File: src/rtl/fetch_controller_pkg.sv
// Shared definitions for the fetch controller slice.
//   WordWidth     : instruction / address word width
//   PcStep        : PC increment per sequential fetch
//   fetch_state_e : fetch FSM state encoding
//   align_word()  : clears the byte-offset bits of an address
package fetch_controller_pkg;

    localparam int unsigned WordWidth = 32;
    localparam logic [WordWidth-1:0] PcStep = 32'd4;

    typedef enum logic [1:0] {
        StBoot     = 2'd0,
        StFetch    = 2'd1,
        StRedirect = 2'd2,
        StHalted   = 2'd3
    } fetch_state_e;

    function automatic logic [WordWidth-1:0] align_word(input logic [WordWidth-1:0] addr);
        return {addr[WordWidth-1:2], 2'b00};
    endfunction

endpackage

File: src/rtl/fetch_buffer.sv
// Synchronous FIFO holding fetched {pc, instr} pairs for decode.
//   clk, rst      : clock, synchronous active-low reset
//   push/push_data: enqueue one entry (accepted when not full, or full with a pop)
//   pop           : dequeue head (ignored when empty)
//   flush         : discard all entries; dominates push
//   head_data     : head entry, zero when empty
//   empty, count  : occupancy status
// Depth must be a power of two (2 or 4) so pointers wrap naturally.
module fetch_buffer #(
    parameter int unsigned Depth = 2,
    parameter int unsigned Width = 64,
    localparam int unsigned PtrW = $clog2(Depth),
    localparam int unsigned CntW = $clog2(Depth + 1)
) (
    input  logic             clk,
    input  logic             rst,
    input  logic             push,
    input  logic [Width-1:0] push_data,
    input  logic             pop,
    input  logic             flush,
    output logic [Width-1:0] head_data,
    output logic             empty,
    output logic [CntW-1:0]  count
);

    logic [Width-1:0] mem_q [Depth];
    logic [PtrW-1:0]  rd_ptr_q, rd_ptr_d;
    logic [PtrW-1:0]  wr_ptr_q, wr_ptr_d;
    logic [CntW-1:0]  count_q, count_d;
    logic             full;
    logic             do_push;
    logic             do_pop;

    assign empty   = (count_q == '0);
    assign full    = (count_q == CntW'(Depth));
    assign do_pop  = pop & ~empty;
    // A full buffer can still accept when the head leaves in the same cycle.
    assign do_push = push & (~full | do_pop);

    always_comb begin
        rd_ptr_d = rd_ptr_q;
        wr_ptr_d = wr_ptr_q;
        count_d  = count_q;
        if (flush) begin
            rd_ptr_d = '0;
            wr_ptr_d = '0;
            count_d  = '0;
        end else begin
            if (do_push) begin
                wr_ptr_d = wr_ptr_q + PtrW'(1);
            end
            if (do_pop) begin
                rd_ptr_d = rd_ptr_q + PtrW'(1);
            end
            unique case ({do_push, do_pop})
                2'b10:   count_d = count_q + CntW'(1);
                2'b01:   count_d = count_q - CntW'(1);
                default: count_d = count_q;
            endcase
        end
    end

    always_ff @(posedge clk) begin
        if (!rst) begin
            rd_ptr_q <= '0;
            wr_ptr_q <= '0;
            count_q  <= '0;
        end else begin
            rd_ptr_q <= rd_ptr_d;
            wr_ptr_q <= wr_ptr_d;
            count_q  <= count_d;
        end
    end

    // Storage needs no reset: head_data is masked while empty.
    always_ff @(posedge clk) begin
        if (do_push && !flush) begin
            mem_q[wr_ptr_q] <= push_data;
        end
    end

    assign head_data = empty ? '0 : mem_q[rd_ptr_q];
    assign count     = count_q;

endmodule

File: src/rtl/fetch_controller.sv
// Instruction fetch controller: owns the PC, fetches from an external
// combinational instruction memory and queues {pc, instr} for decode.
//   clk, rst                     : clock, synchronous active-low reset
//   imem_addr / imem_instr       : fetch address out, instruction back (same cycle)
//   jump_valid / jump_target     : unconditional redirect (higher priority)
//   branch_taken / branch_target : taken-branch redirect
//   halt_req                     : stop fetching after the current cycle
//   out_valid/out_ready/out_instr/out_pc : decode handshake on buffer head
//   misalign_err                 : sticky, a redirect target had low bits set
//   halted                       : high while fetch is halted
module fetch_controller
    import fetch_controller_pkg::*;
#(
    parameter logic [31:0] RESET_VECTOR = 32'h0000_0000,
    parameter int unsigned BUF_DEPTH    = 2
) (
    input  logic                 clk,
    input  logic                 rst,
    input  logic [WordWidth-1:0] imem_instr,
    output logic [WordWidth-1:0] imem_addr,
    input  logic                 jump_valid,
    input  logic [WordWidth-1:0] jump_target,
    input  logic                 branch_taken,
    input  logic [WordWidth-1:0] branch_target,
    input  logic                 halt_req,
    output logic                 out_valid,
    input  logic                 out_ready,
    output logic [WordWidth-1:0] out_instr,
    output logic [WordWidth-1:0] out_pc,
    output logic                 misalign_err,
    output logic                 halted
);

    localparam int unsigned EntryW = 2 * WordWidth;
    localparam int unsigned CntW   = $clog2(BUF_DEPTH + 1);

    fetch_state_e         state_q, state_d;
    logic [WordWidth-1:0] pc_q, pc_d;
    logic                 misalign_q, misalign_d;
    logic                 halted_q, halted_d;

    logic                 redirect;
    logic [WordWidth-1:0] redirect_target;
    logic                 pop;
    logic                 fetch;
    logic                 buf_full;
    logic                 buf_empty;
    logic [CntW-1:0]      buf_count;
    logic [EntryW-1:0]    buf_head;

    always_comb begin
        // Redirects are ignored during the boot cycle.
        redirect        = (state_q != StBoot) & (jump_valid | branch_taken);
        redirect_target = jump_valid ? jump_target : branch_target;
        buf_full        = (buf_count == CntW'(BUF_DEPTH));
        pop             = ~buf_empty & out_ready;
        fetch           = (state_q == StFetch) & ~redirect & (~buf_full | pop);

        state_d    = state_q;
        pc_d       = pc_q;
        misalign_d = misalign_q;

        if (redirect) begin
            // Redirect beats halt_req and restarts REDIRECT if already there.
            state_d    = StRedirect;
            pc_d       = align_word(redirect_target);
            misalign_d = misalign_q | (|redirect_target[1:0]);
        end else begin
            unique case (state_q)
                StBoot:     state_d = StFetch;
                StFetch: begin
                    if (fetch) begin
                        pc_d = pc_q + PcStep;
                    end
                    if (halt_req) begin
                        state_d = StHalted;
                    end
                end
                StRedirect: state_d = StFetch;
                StHalted:   state_d = StHalted;
                default:    state_d = StBoot;
            endcase
        end

        halted_d = (state_d == StHalted);
    end

    always_ff @(posedge clk) begin
        if (!rst) begin
            state_q    <= StBoot;
            pc_q       <= RESET_VECTOR;
            misalign_q <= 1'b0;
            halted_q   <= 1'b0;
        end else begin
            state_q    <= state_d;
            pc_q       <= pc_d;
            misalign_q <= misalign_d;
            halted_q   <= halted_d;
        end
    end

    fetch_buffer #(
        .Depth (BUF_DEPTH),
        .Width (EntryW)
    ) u_fetch_buffer (
        .clk       (clk),
        .rst       (rst),
        .push      (fetch),
        .push_data ({pc_q, imem_instr}),
        .pop       (pop),
        .flush     (redirect),
        .head_data (buf_head),
        .empty     (buf_empty),
        .count     (buf_count)
    );

    assign imem_addr    = pc_q;
    assign out_valid    = ~buf_empty;
    assign out_pc       = buf_head[EntryW-1:WordWidth];
    assign out_instr    = buf_head[WordWidth-1:0];
    assign misalign_err = misalign_q;
    assign halted       = halted_q;

endmodule

File: config.mk
export PLATFORM = asap7
export DESIGN_NAME = fetch_controller
export DESIGN_NICKNAME = d
export VERILOG_FILES = /design/src/rtl/fetch_controller_pkg.sv /design/src/rtl/fetch_buffer.sv /design/src/rtl/fetch_controller.sv
export SDC_FILE = /design/constraint.sdc
export NUM_CORES = 1
export LEC_CHECK = 0
export BUFFER_PORTS_ARGS = -buffer_cell BUFx3_ASAP7_75t_R
export CAP_MARGIN = 0
export CORE_ASPECT_RATIO = 0.7
export CORE_MARGIN = 1.2
export CORE_UTILIZATION = 50
export CORNER = WC
export DETAILED_ROUTE_END_ITERATION = 12
export PLACE_DENSITY = 0.75
export SLEW_MARGIN = 20
export SYNTH_ARGS = -nofsm -noshare
export SYNTH_HDL_FRONTEND = slang
export SYNTH_SLANG_ARGS = --single-unit
File: constraint.sdc
# times in ps, capacitances in fF
create_clock -name clk -period 606 [get_ports clk]
set_input_delay 60.6 -clock clk [delete_from_list [all_inputs] [get_ports clk]]
set_output_delay 60.6 -clock clk [all_outputs]
set_load 5 [all_outputs]
==> impl_metrics.toml <==
[cts]
clk_latency_ps = 128
clk_pin_slew_ps = 25
cts.sinks = 163
root_buffer = "BUFx4"
clockBufferDepth = 2
cts_setup_buffers = 0
ctsResizeCount = 0
cts_tree = "done"
htree_levels = 4
cts_buffers = 17
cts-hold-fix-buffers = 69

[layout]
final_cell_mix = "BUFx3, DFFHQNx1, AO21x1, NAND2x1, INVx1"
instances_no_fill = 1321
n_antenna_cell = 0
layout_commonest_cell = "BUFx3"
area_delta_synth_final_pct = 18.6
nets = 1314
layout-drive-gt1-share_pct = 50.0
fin_area_sq_um = 147

[sta]
rsz0062_at_grt = "false"
maxSlewHeadroom_pct = 34.0
finalSetupViolations = 0
period_needed_ps = 579
worstMarginPinSlew_ps = 211
hold_ws_ps = 7.09
fmax_ghz = 1.73
hold_violations = 0
tns_ps = 0
post-route-period-util_pct = 95.6
clock_skew_ps = 11.1
slew_viol_final = 0

[die]
core_area_sq_um = 243
io_pins = 201
start_util_pct = 51.0
die_x_um = 21.2
die_area_sq_um = 330
chipHeight_um = 15.6
std_cell_rows = 48

[route]
first_pass_iters = 4
vias_per_cell = 7.01
drc = 0
ant_nets = 0
routed_wirelength_um = 2700
m4_wirelength_um = 304
wl_m3_um = 1140
num_vias = 9265
drt-wirelength-per-cell_um = 2.04
routedLengthm2_um = 1140
initialDrtViolationCount = 214

[setup_path]
startpoint_type = "flop"
slowest_delay_ps = 110
crit_required_ps = 545
path_cells = "BUFx6f > BUFx24 > BUFx24 > NAND2x1 > OA211x2 > BUFx3"
r2r_slack_ps = 84
reg2reg_depth = 6
crit_family = "buffers and inverters"
r2r_start = "imem_addr[4]"
crit_type = "flop to output pin"
worstSetupEndpointType = "output pin"
path_max_fanout = 49
critPathArrivalTime_ps = 518
critPathBufInv = 4
cp_common_cell = "BUFx24"
regToRegEndpoint = "imem_addr[23]"
cp_slowest_cell = "DFFHQNx3"

[power_and_ir_drop]
power_density_nw_per_um2 = 5410
leakagePower_nw = 2100
p_total_uw = 795
peakVddDrop_uv = 2320

[placed_design]
dp_cells = 1216
hpwl_um = 1910
place_area_sq_um = 136
gp_congestion = 0.562
io_buffers = 196

[yosys]
synth-simple-area-share_pct = 22.9
synth_adder_area_share_pct = 0
synth-seq-area-share_pct = 38.4
synth_xor_xnor_area_share_pct = 1.57
syn_area_sq_um = 124
synth_comb_area_leader = "compound AO/OA/AOI/OAI gates"
syn_area_per_cell_sq_um = 0.119
synth-compound-area-share_pct = 24.9
synthDistinctLibCells = 28
netlist_instances = 1043
yosys_register_bits = 163
ys.warnings.count = 1

[status]
status = "complete, no violations"

[min_path]
min_path_type = "input port to flop"
whs_endpoint = "imem_addr[31]"
worstHoldStart = "branch_target[31]"
whs_path_depth = 4

[global_route]
grt_pass1_wl_um = 4250
grt_pass1_vias = 8334
gr-total-overflow = 0
grt_max_degree = 97
grt_usage_pct = 9.84

[job]
cap_viol_max_count = 0
-- where the power goes --
group / switching [mW] / internal [mW] / total [mW] / leakage, nW
clock: 0.0981 / 0.125 / 0.223 / 104
combinational: 0.0811 / 0.115 / 0.198 / 1540
sequential: 0.0359 / 0.338 / 0.374 / 462
-- Yosys cell counts, drive strengths merged --
master	n	area share, %
DFFHQN	163	38
BUF	145	8.6
AO21	112	7.9
NAND2	105	7.4
INV	102	3.6
OA21	92	7.6
OA211	76	7.2
AND2	74	5.2
NOR2	39	2.8
OR2	34	2.4
OR3	26	1.8
OR4	18	1.5
XNOR2	12	1.6
AND3	11	0.78
AOI21	9	0.85
OAI21	5	0.47
OR5	5	0.47
AND4	4	0.33
AO32	3	0.28
AOI211	3	0.42
AND5	1	0.094
AO221	1	0.12
AO22	1	0.11
NOR3	1	0.13
TIELO	1	0.035
-- worst register-to-register path, delay by kind of cell (launching register included) --
family           cells  stage delay, ps
AO/OA/AOI/OAI        1              38
AND/OR/NAND/NOR      4             334
flip-flops           1             103
XOR/XNOR             1              35
-- cells by family (layout without fill, tap and decap cells) --
family | Yosys count | after routing
and+or+nand+nor | 318 | 318
AOI/OAI and AO/OA | 302 | 302
buffers and inverters | 247 | 426
DFF | 163 | 163
xor gates and xnor gates | 12 | 12
other | 1 | 4
-- through the flow --
| stage | util, % | worst slack (ps) |
|---|---|---|
| 6_report | 60.5 | 26.9 |
| 5_1_grt | 60.5 | 15.3 |
| 4_1_cts | 60.1 | 50.5 |
| 3_5_place_dp | 55.8 | 94.9 |
| 3_3_place_gp | 55.8 | 102 |
| 2_1_floorplan | - | 104 |
-- sequential cells by signal (all words and copies together) (netlist names), named ones only --
name	flops
misalign_err	1
u_fetch_buffer.count	2
state_q	2
u_fetch_buffer.wr_ptr_q	1
imem_addr	30
u_fetch_buffer.mem_q	124
u_fetch_buffer.rd_ptr_q	1
halted	1
-- per-layer routing --
layer	global-route usage (%)	vias to the layer above	share of wire (%)
M5	2.71	0	4.2
M3	17.0	607	42
M4	4.09	131	11
M7	0	-	0
M1	-	3715	-
M6	0	0	0
M2	24.5	4812	42
-- final cells by class --
type                       count  area (sq um)
tap                           96          2.80
inverter                     102          4.46
clock buffer                  24          4.51
multi-input combinational    632          61.2
sequential                   163          47.6
fill                        1292          95.9
tie                            4         0.175
timing repair buffer         292          25.5
clock inverter                 8         0.773
-- worst max path at each step --
stage                            start            end  slack, ps  depth (start not counted)
2_1_floorplan             imem_addr[4]  imem_addr[21]        104                          8
5_1_grt                           flop     out_pc[10]         15                          6
6_report                          flop     out_pc[10]         27                          6
3_3_place_gp              imem_addr[4]  imem_addr[23]        102                          6
4_1_cts        u_fetch_buffer.count[1]     out_pc[10]         50                          4
3_5_place_dp              imem_addr[4]  imem_addr[23]         95                          6
No activity file was read; power rests on OpenSTA's default activity.
